## config.mk

```make
export PLATFORM = asap7
export DESIGN_NAME = input_port_controller
export DESIGN_NICKNAME = d
export VERILOG_FILES = /design/src/rtl/input_port_controller.sv
export SDC_FILE = /design/constraint.sdc
export NUM_CORES = 1
export LEC_CHECK = 0
export BUFFER_PORTS_ARGS = -buffer_cell BUFx2_ASAP7_75t_R
export CAP_MARGIN = 15
export CORE_ASPECT_RATIO = 0.8
export CORE_MARGIN = 0.5
export CORE_UTILIZATION = 29
export CORNER = WC
export CTS_CLUSTER_DIAMETER = 5
export DETAILED_ROUTE_END_ITERATION = 8
export GPL_TIMING_DRIVEN = 0
export PLACE_DENSITY = 0.47
export REMOVE_ABC_BUFFERS = 1
export SETUP_SLACK_MARGIN = 40.0
export SYNTH_ARGS = -nofsm -noshare
export SYNTH_HDL_FRONTEND = slang
export SYNTH_SLANG_ARGS = --single-unit
```

## constraint.sdc

```tcl
# times in ps, capacitances in fF
create_clock -name clk -period 1500 [get_ports clk]
set_clock_uncertainty 10 [all_clocks]
set_input_delay 225 -clock clk [delete_from_list [all_inputs] [get_ports clk]]
set_output_delay 225 -clock clk [all_outputs]
set_load 1 [all_outputs]
```

## src/rtl/input_port_controller.sv

```systemverilog
// input_port_controller: flit FIFO plus IDLE/REQ/FWD packet controller for one router input port.
// Ports: clk/rst (async active-high); in_data/in_valid/in_ready link side; head_flit/decoded_request
// routing decoder loop; request/request_valid/grant switch allocator; out_data/out_valid/out_ready
// crossbar side; drop_error pulses when a flit arrives outside a packet and is discarded.
module input_port_controller #(
  parameter int N             = 4,
  parameter int DATA_WIDTH    = 8,
  parameter int PhitPerFlit   = 2,
  parameter int REQUEST_WIDTH = 2,
  parameter int FIFO_DEPTH    = 4
) (
  input  logic                              clk,
  input  logic                              rst,
  input  logic [PhitPerFlit*DATA_WIDTH-1:0] in_data,
  input  logic                              in_valid,
  output logic                              in_ready,
  output logic [PhitPerFlit*DATA_WIDTH-1:0] head_flit,
  input  logic [REQUEST_WIDTH-1:0]          decoded_request,
  output logic [REQUEST_WIDTH-1:0]          request,
  output logic                              request_valid,
  input  logic                              grant,
  output logic [PhitPerFlit*DATA_WIDTH-1:0] out_data,
  output logic                              out_valid,
  input  logic                              out_ready,
  output logic                              drop_error
);
  localparam int FLIT_W = PhitPerFlit * DATA_WIDTH;
  localparam int AW     = $clog2(FIFO_DEPTH);
  localparam int CW     = AW + 1;
  if (N < 2 || FIFO_DEPTH < 2 || (FIFO_DEPTH & (FIFO_DEPTH - 1)) != 0) begin : g_bad_params
    $error("input_port_controller: N must be >= 2 and FIFO_DEPTH a power of two >= 2");
  end
  typedef enum logic [1:0] {IDLE, REQ, FWD} state_t;
  state_t                   state_q, state_d;
  logic [FLIT_W-1:0]        mem_q [FIFO_DEPTH];
  logic [FLIT_W-1:0]        mem_d [FIFO_DEPTH];
  logic [AW-1:0]            wr_q, wr_d, rd_q, rd_d;
  logic [CW-1:0]            cnt_q, cnt_d;
  logic [REQUEST_WIDTH-1:0] req_q, req_d;
  logic [FLIT_W-1:0]        front;
  logic                     empty, push, pop, is_head, is_tail;
  assign front     = mem_q[rd_q];
  // type code 01 head, 00 body, 10 tail, 11 single: bit 0 marks a head, bit 1 a tail
  assign is_head   = front[FLIT_W-2];
  assign is_tail   = front[FLIT_W-1];
  assign empty     = cnt_q == '0;
  assign in_ready  = cnt_q != CW'(FIFO_DEPTH);
  assign push      = in_valid & in_ready;
  assign head_flit = front;
  assign out_data  = front;
  assign request   = req_q;
  always_comb begin
    request_valid = state_q != IDLE;
    out_valid     = (state_q == FWD) & ~empty;
    drop_error    = (state_q == IDLE) & ~empty & ~is_head;
    pop           = drop_error | (out_valid & out_ready);
  end
  always_comb begin
    state_d = state_q;
    req_d   = req_q;
    case (state_q)
      IDLE: if (!empty && is_head) begin
        state_d = REQ;
        req_d   = decoded_request;
      end
      REQ:     state_d = grant ? FWD : REQ;
      FWD:     state_d = (pop && is_tail) ? IDLE : FWD;
      default: state_d = IDLE;
    endcase
  end
  always_comb begin
    mem_d = mem_q;
    if (push) mem_d[wr_q] = in_data;
    wr_d  = wr_q + AW'(push);
    rd_d  = rd_q + AW'(pop);
    cnt_d = cnt_q + CW'(push) - CW'(pop);
  end
  always_ff @(posedge clk or posedge rst) begin
    if (rst) begin
      state_q <= IDLE;
      mem_q   <= '{default: '0};
      wr_q    <= '0;
      rd_q    <= '0;
      cnt_q   <= '0;
      req_q   <= '0;
    end else begin
      state_q <= state_d;
      mem_q   <= mem_d;
      wr_q    <= wr_d;
      rd_q    <= rd_d;
      cnt_q   <= cnt_d;
      req_q   <= req_d;
    end
  end
endmodule
```

# [After elaboration in Yosys (flattened, before gate mapping)]
# Index checks and enable logic that the tools add are counted.
[totals] register_bits=75 out_inout_bits=38 input_bits=23
[classes] add_sub_neg=4 reduce_logical=8 n_eq_ne=4 bitwise=10 order_cmp=3 muxes=10
[ops] operator="$bwmux 64" n=1
[ops] operator="$mux 16" n=3
[ops] operator="$bmux 16 s2" n=1
[ops] operator="$demux 16 s2" n=1
[ops] operator="$ge 3x3->1 const B" n=2
[ops] operator="$mux 2" n=3
[ops] operator="$not 2->3" n=2
[ops] operator="$pmux 2 s3" n=1
[ops] operator="$and 1x1->1" n=5
[ops] operator="$add 2x1->2" n=2
[ops] operator="$add 3x1->3" n=1
[ops] operator="$logic_and 1x1->1" n=3
[ops] operator="$logic_not 3->1" n=1
[ops] operator="$lt 3x1->1 const B" n=1
[ops] operator="$ne 3x3->1 const B" n=1
[ops] operator="$sub 3x1->3" n=1
[ops] operator="$eq 2x1->1 const B" n=1
[ops] operator="$eq 2x2->1 const B" n=1
[ops] operator="$logic_not 2->1" n=1
[ops] operator="$ne 2x1->1 const B" n=1
[ops] operator="$not 1->1" n=2
[ops] operator="$reduce_and 2->1" n=1
[ops] operator="$reduce_bool 2->1" n=1
[ops] operator="$logic_not 1->1" n=1
[ops] operator="$or 1x1->1" n=1

# [Logic depth before layout (Yosys ltp)]
# Gate-level depths: netlist (run 1).
[depth] depth_word=10 depth_mapped=9 depth_no_buf=8

# [Worst setup path before layout (run 1)]
# No wires, ideal clock.
[synth_path] kind="register -> output" from="register rd_q[0]" to="output port out_data[11]" n_path_buf=3 t_arrival_ps=366.9 slack_ps=898.1 required_ps=1265.0 path_stages_with_launch=7 path_cell_list="DFFASRHQNx1 > BUFx2 > BUFx3 > NAND2x1 > OA211x2 > AO21x1 > BUFx2"
[synth_between] elab_chain_len=4
[synth_rtl] element="start, declared" line_no="37" rtl="logic [AW-1:0] wr_q, wr_d, rd_q, rd_d;"
[synth_rtl] element="start signal, assigned" line_no="90" rtl="rd_q <= rd_d;"
[synth_rtl] element="$not 2->3 (implied by the code)" line_no="42" rtl="assign front = mem_q[rd_q];"
[synth_rtl] element="$bmux 16 s2" line_no="42"
[synth_rtl] element="$mux 16 (implied by the code) (2 in series)" line_no="42"
[synth_rtl] element="end, declared" line_no="22" rtl="output logic [PhitPerFlit*DATA_WIDTH-1:0] out_data,"
# No other way between the ends. The select of a mux whose other input is x is not followed.

# [Worst setup path in the final report (run 1)]
[layout_path] from="register rd_q[1]" to="output port out_data[15]"
# Same word-level chain as after synthesis.

==> impl_metrics.yaml, run 1 <==
drt:
  drt_drc_violations_left: 0
  detail_route.vias_per_cell: 6.24
  wl_m2_um: 508
  route.m3.wl_um: 537
  ant_nets: 0
  vias: 3827
  firstDrtPassIters: 4
  avgRoutedWirePerCell_um: 1.87
  first_iter_violations: 52
  wirelength_mm: 1.15
  dr_wl_m4_um: 64
pwr:
  max-vdd-ir-drop_v: 0.00121
  powerDensity_nw_per_um2: 4240
  p_leak_uw: 0.610
timing:
  worst_slack_ps: 672
  worst_slew_pin_slew_ps: 268
  rsz0062_at_grt: "false"
  setup_viol: 0
  finalMaxSlewViolations: 0
  setup_tns_ps: 0
  whs_ps: 90.1
  fmax_mhz: 1210
  slew_headroom_pct: 16.2
  final.min_clock_period_ps: 828
  fin_crit_sh_pct: 55.2
  finalHoldViolations: 0
placement:
  detailed_place_hpwl_um: 750
  gp_congestion: 0.512
  port_buffers: 60
  place_ws_ps: 765
  dp.cells: 597
layout:
  area_growth_syn_to_layout_pct: 16.9
  diodes: 0
  fin_nets: 538
  instances_no_fill: 613
  drive_gt1_share_pct: 40.7
flow_run:
  drv_cap: 0
logic_synthesis:
  postSynthAreaPerCell_um2: 0.149
  synth-seq-cells: 75
  syn_inst: 401
  syn_area_um2: 59.9
  synth_seq_area_share_pct: 47.5
  synth_cell_types: 33
  synth_warnings: 1
critical_path:
  crit_arrival_ps: 593
  cp_max_fo: 18
  rrSetupSlack_ps: 795
  cp.required_ps: 1265
  path_cells: "INVx2 -> OA211x2 -> AO21x1 -> BUFx2"
  cp-start-kind: "register"
  cp_slowest_cell: "DFFASRHQNx1"
  path_class: "reg2out"
  slowest_delay_ps: 204
  reg2reg_depth: 8
  cp-end-kind: "output port"
die:
  design.die.area_um2: 236
  die_w_um: 17.1
  ioPinCount: 61
  chipHeight_um: 13.9
  initial_utilization_pct: 29.5
  rows: 47
  core_um2: 203
cts:
  cts_root_buf: "BUFx4"
  cts_tree: "done"
  clkSinkCount: 75
  cts_resized: 0
  clk_pin_slew_worst_paths_ps: 38
  worstSkewPairLatency_ps: 94
  cts_htree_levels: 3
  clk_path_buf_depth: 2
  cts_setup_buffers: 0
  numCtsBuffers: 9
  cts_hold_buf: 0
grt:
  grt_pass1_wl_mm: 1.82
  grt_pass1_vias: 3627
  overflow: 0
  grt_start_max_net_pins: 36
  globalRouteTotalUtil_pct: 6.16
status:
  status: "finished, final reports clean"
hold_path:
  min_path_cells: 2
  worstHoldPathType: "reg2reg"
-- critical path: cells and delay by family, from the launching register on --
kind / cells / cell delay, ps
flip-flops: 1 / 204
AO/OA/AOI/OAI: 2 / 142
buffers and inverters: 2 / 149
-- layout make-up --
type | count | area (um2)
fillers | 972 | 133
flip-flops and latches | 75 | 28.4
multi-input cells | 255 | 26.0
repair buffers | 71 | 6.33
tie cells | 75 | 3.28
well taps | 94 | 2.74
clock buffers | 14 | 1.78
inverters | 27 | 1.30
clock inverters | 2 | 0.160
-- synthesized netlist by cell type (all sizes together) --
master / n / area share (%)
AND2: 7 / 1.1
AND3: 1 / 0.15
AND4: 1 / 0.17
AND5: 2 / 0.39
AO21: 16 / 2.3
AO211: 2 / 0.78
AO221: 1 / 0.24
AO32: 1 / 0.19
AOI211: 3 / 0.88
AOI22: 1 / 0.24
BUF: 43 / 7.0
DFFASRHQN: 75 / 47
FA: 1 / 0.34
INV: 27 / 2.1
NAND2: 82 / 12
NAND3: 1 / 0.27
NOR2: 4 / 0.58
OA21: 66 / 11
OA211: 16 / 3.1
OA31: 1 / 0.37
OAI21: 17 / 3.3
OR2: 17 / 2.5
OR3: 9 / 1.4
TIEHI: 1 / 0.073
XNOR2: 6 / 1.6
-- registers in the layout, summed over array words and instances (netlist names) --
register / cells
state_q: 2
cnt_q: 3
mem_q: 64
request: 2
wr_q: 2
rd_q: 2
-- cells by family (layout without fill, tap and decap cells) --
group,Yosys count,count (layout),synth area share [%]
compound gates,124,124,22.7
simple gates,124,124,18.7
flops,75,75,47.5
buf+inv,70,114,9.06
xor+xnor,6,6,1.61
fa+ha+maj,1,1,0.341
other cells,1,75,0.0730
-- report_power, final --
part	switching (uW)	internal (uW)
clock network	15.9	17.7
logic	69.0	90.7
registers	20.9	81.6
-- worst paths after layout --
path	endpoint	from
max	out_data[15]	rd_q[1]
min	mem_q[36]	mem_q[36]
max reg2reg	cnt_q[2]	rd_q[1]
min reg2reg	mem_q[36]	mem_q[36]
max in group asynchronous	mem_q[34]	rst
min in group asynchronous	mem_q[44]	rst
-- cell usage in the layout (no fill, tap or decap), types with 3 or more instances in the layout --
cell / Yosys / routed
AOI211x1: 3 / 3
BUFx4: 0 / 9
AO21x1: 16 / 16
AND2x2: 6 / 6
OA211x2: 16 / 16
TIEHIx1: 1 / 75
OA21x2: 66 / 66
DFFASRHQNx1: 75 / 75
OR3x2: 3 / 3
BUFx6f: 8 / 9
NOR2x1: 4 / 4
BUFx2: 28 / 61
INVx1: 24 / 23
OR3x1: 6 / 6
BUFx10: 0 / 3
NAND2x1: 80 / 80
OAI21x1: 17 / 17
XNOR2x2: 6 / 6
OR2x2: 17 / 17
INVx3: 2 / 3
-- stage by stage --
step / total power [uW] / instance area [um2] / utilization, %
after floorplan: 223 / 58.9 / -
after global placement: 262 / 66.1 / 32.6
after detailed placement: 266 / 68.1 / 33.6
after CTS: 300 / 70.0 / 34.5
after global routing: 310 / 70.0 / 34.5
final: 296 / 70.0 / 34.5
-- per-layer routing --
layer / global-route usage, % / up-vias / part of all wire (%)
M1: - / 1454 / -
M2: 14.7 / 2175 / 44
M3: 11.6 / 154 / 47
M4: 2.15 / 44 / 5.6
M5: 1.91 / 0 / 3.3
M6: 0 / 0 / 0
M7: 0 / - / 0
Power figures use the tool's default switching activity.
==> run 2: changes to the inputs <==
Clock period 1500 ps to 800 ps, I/O delays scaled along.
==> impl_metrics.yaml, run 2 (synthesis results as in run 1) <==
placement:
  port_buffers: 60
  detailed_place_hpwl_um: 750
  gp_congestion: 0.512
timing:
  rsz0062_at_grt: "false"
  setup_tns_ps: 0
  slew_headroom_pct: 23.1
  fmax_mhz: 1460
  fin_crit_sh_pct: 85.8
  final.min_clock_period_ps: 687
  finalMaxSlewViolations: 0
  finalHoldViolations: 0
  setup_viol: 0
  worst_slew_pin_slew_ps: 246
drt:
  vias: 3852
  firstDrtPassIters: 4
  wirelength_mm: 1.15
  ant_nets: 0
  detail_route.vias_per_cell: 6.25
  drt_drc_violations_left: 0
  avgRoutedWirePerCell_um: 1.87
  first_iter_violations: 42
layout:
  largest-register: "mem_q"
  fillers: 975
  fin_nets: 541
  layout_commonest_cell: "NAND2x1"
  finish.utilization_pct: 34.7
  area_growth_syn_to_layout_pct: 17.4
  layout_common_cells: "NAND2x1 (80), DFFASRHQNx1 (75), TIEHIx1 (75), OA21x2 (66), BUFx2 (63)"
  top_regs: "mem_q x64, cnt_q x3"
  drive_gt1_share_pct: 41.0
  largest_reg_flops: 64
  diodes: 0
die:
  chipHeight_um: 13.9
  die_w_um: 17.1
  core_um2: 203
  initial_utilization_pct: 29.5
  design.die.area_um2: 236
  rows: 47
  ioPinCount: 61
critical_path:
  reg2reg_depth: 10
  cp-end-kind: "output port"
  cp.required_ps: 670
  cp-start-kind: "register"
  crit_arrival_ps: 557
  reg2reg_to: "cnt_q[2]"
  rrSetupSlack_ps: 137
  worstReg2RegStart: "rd_q[0]"
  path_class: "reg2out"
  cp_max_fo: 19
grt:
  grt_pass1_wl_mm: 1.82
  globalRouteTotalUtil_pct: 6.16
  grt_pass1_vias: 3627
  overflow: 0
  grt_start_max_net_pins: 36
cts:
  cts_tree: "done"
  worstSkewPairLatency_ps: 94
  cts_htree_levels: 3
  cts_root_buf: "BUFx4"
  numCtsBuffers: 9
  clkSinkCount: 75
  cts_resized: 0
  clk_pin_slew_worst_paths_ps: 35
  clk_path_buf_depth: 2
pwr:
  p_leak_uw: 0.615
  max-vdd-ir-drop_v: 0.00234
  powerDensity_nw_per_um2: 7930
flow_run:
  drv_cap: 0
status:
  status: "finished, final reports clean"
hold_path:
  worstHoldPathType: "in2async"
[run 2: power breakdown]
part,switching [uW],internal [uW],total (uW)
logic,134,172,306
registers,35.4,153,189
clock network,29.8,33.2,63.0
total,199,358,558
[run 2: what timing repair did]
item / in CTS / in global routing
endpoints found under the hold margin: 0 / 0
setup buffers: 0 / 3
setup endpoints to repair: 0 / 4
hold buffers: 0 / 0
[run 2: cell type report]
class | instances | area, um2 | area share [%]
inverter | 27 | 1.30 | 1.85
multi-input combinational | 255 | 26.0 | 37.0
timing repair buffer | 74 | 6.62 | 9.42
tap | 94 | 2.74 | 3.90
sequential | 75 | 28.4 | 40.4
tie | 75 | 3.28 | 4.67
clock inverter | 2 | 0.160 | 0.228
clock buffer | 14 | 1.78 | 2.53
[run 2: worst max-delay path, stage by stage, from the launching register on]
cell and delay (ps):
DFFASRHQNx1 140, BUFx6f 55, BUFx6f 36, INVx3 59, AO211x2 70, AND2x4 37
INVx3 16, NOR2x1 16, BUFx2 29
[run 2: per-stage QoR]
stage	instance area [um2]	cells	hold WS (ps)	power [uW]	setup WS [ps]
after floorplan	58.9	432	88.3	417	-2.30
after global placement	66.1	586	90.8	490	-169
after detailed placement	68.1	597	90.3	497	93.1
after CTS	70.0	613	19.6	562	56.5
after global routing	70.3	616	15.5	584	82.5
final	70.3	616	25.7	558	113
[run 2: worst max path at each step]
| stage | from | to | slack, ps | cells past startpoint |
|---|---|---|---|---|
| 2_1_floorplan | rd_q[0] | cnt_q[2] | -2 | 8 |
| 3_3_place_gp | rd_q[0] | cnt_q[2] | -169 | 8 |
| 3_5_place_dp | rd_q[1] | cnt_q[2] | 93 | 8 |
| 4_1_cts | rd_q[1] | out_data[15] | 56 | 4 |
| 5_1_grt | rd_q[0] | drop_error | 83 | 8 |
| 6_report | rd_q[0] | drop_error | 113 | 8 |
[run 2: routing by layer]
layer	up-vias	GRT usage [%]	share of wire [%]	wire [um]
M7	-	0	0	0
M6	0	0	0	0
M2	2193	14.7	44	505
M1	1460	-	-	-
M3	157	11.6	47	539
M5	0	1.91	3.3	38
M4	42	2.15	5.7	66
==> run 3: changes to the inputs <==
Settings changed: CTS_BUF_LIST set to BUFx4_ASAP7_75t_R.
==> impl_metrics.yaml, run 3 (synthesis results as in run 1) <==
timing:
  slew_headroom_pct: 22.8
  final.min_clock_period_ps: 686
  worst_slew_pin_slew_ps: 247
  fin_crit_sh_pct: 85.8
  finalHoldViolations: 0
  setup_viol: 0
  whs_ps: 24.4
  fmax_mhz: 1460
  rsz0062_at_grt: "false"
  finalMaxSlewViolations: 0
cts:
  cts_root_buf: "BUFx4"
  clk_path_buf_depth: 2
  cts_tree: "done"
  cts_resized: 0
  worstSkewPairLatency_ps: 94
  clkSinkCount: 75
  cts_htree_levels: 3
  clk_pin_slew_worst_paths_ps: 37
  numCtsBuffers: 9
hold_path:
  worstHoldPathType: "in2async"
placement:
  port_buffers: 60
  detailed_place_hpwl_um: 750
  gp_congestion: 0.512
  placed_area_um2: 68.1
status:
  status: "finished, final reports clean"
flow_run:
  drv_cap: 0
critical_path:
  crit_arrival_ps: 556
  cp-start-kind: "register"
  cp.required_ps: 670
  reg2reg_depth: 10
  path_class: "reg2out"
  cp-end-kind: "output port"
  cp_max_fo: 19
die:
  design.die.area_um2: 236
  chipHeight_um: 13.9
  die_w_um: 17.1
  rows: 47
  ioPinCount: 61
  initial_utilization_pct: 29.5
  core_um2: 203
pwr:
  switching_share_pct: 36.6
  comb_power_share_pct: 56.2
  power_frac_seq_pct: 34.6
  switching_power_uw: 200
  p_int_uw: 344
  clkPwrFrac_pct: 9.1
  p_leak_uw: 0.602
  max-vdd-ir-drop_v: 0.00223
  powerDensity_nw_per_um2: 7800
grt:
  grt_pass1_vias: 3620
  grt_pass1_wl_mm: 1.83
  grt_start_max_net_pins: 36
  overflow: 0
  globalRouteTotalUtil_pct: 6.19
layout:
  largest-register: "mem_q"
  largest_reg_flops: 64
  drive_gt1_share_pct: 41.0
  layout_commonest_cell: "NAND2x1"
  fillers: 981
  layout_common_cells: "NAND2x1 (80), DFFASRHQNx1 (75), TIEHIx1 (75), OA21x2 (66), BUFx2 (62)"
  diodes: 0
  top_regs: "mem_q x64, cnt_q x3"
  final_area_um2: 69.8
  fin_nets: 541
  area_growth_syn_to_layout_pct: 16.5
drt:
  drt_drc_violations_left: 0
  vias: 3870
  first_iter_violations: 49
  detail_route.vias_per_cell: 6.28
  avgRoutedWirePerCell_um: 1.87
  firstDrtPassIters: 4
  wirelength_mm: 1.15
  ant_nets: 0
==> run 3: cell count changes in the layout (fill, tap and decap cells not counted), sizes merged <==
cell  change
INV       +4
BUF       -4
==> run 3: cell type report <==
class                           count  area (um2)  area share [%]
Clock buffer                       10        1.02            1.46
Timing Repair Buffer               74        6.62            9.49
Clock inverter                      6       0.394           0.564
Multi-Input combinational cell    255        26.0            37.2
Tap cell                           94        2.74            3.93
Sequential cell                    75        28.4            40.8
Tie cell                           75        3.28            4.70
Inverter                           27        1.30            1.86
==> run 3: repair_timing <==
action                                  in CTS  in global routing
setup buffers                                0                  3
endpoints found under the setup margin       0                  6
hold buffers                                 0                  0
==> run 3: worst max-delay path: stages (launching register included) <==
cell and delay [ps]:
DFFASRHQNx1 140, BUFx6f 55, BUFx6f 36, INVx3 59, AO211x2 70, AND2x4 37
INVx3 16, NOR2x1 16, BUFx2 29
==> run 3: final timing paths <==
path	slack, ps	end	startpoint
max in group asynchronous	630	mem_q[22]	rst
min	24	mem_q[3]	rst
min reg2reg	90	mem_q[36]	mem_q[36]
max	114	drop_error	rd_q[0]
max reg2reg	138	cnt_q[2]	rd_q[0]
min in group clk	52	mem_q[52]	in_data[4]
==> run 3: power by group through the flow <==
stage	logic (uW)	clock network, uW	registers [uW]
after detailed placement	302	0	195
after CTS	304	51.7	193
after floorplan	220	0	197
after global placement	286	0	205
after global routing	324	54.2	192
final	306	49.7	189
==> run 3: metrics by stage <==
stage	util [%]	std cells	total power, uW	TNS, ps	setup WS, ps
2_1_floorplan	-	432	417	-2.30	-2.30
3_3_place_gp	32.6	586	490	-1252	-169
3_5_place_dp	33.6	597	497	0	93.1
4_1_cts	34.3	613	549	0	56.0
5_1_grt	34.4	616	570	0	80.8
6_report	34.4	616	544	0	114
==> run 3: routing by layer <==
metal	wire, um	vias to the layer above	track usage (%)
M1	-	1460	-
M2	508	2203	14.7
M3	534	166	11.5
M4	70	41	2.51
M5	34	0	1.65
M6	0	0	0
M7	0	-	0
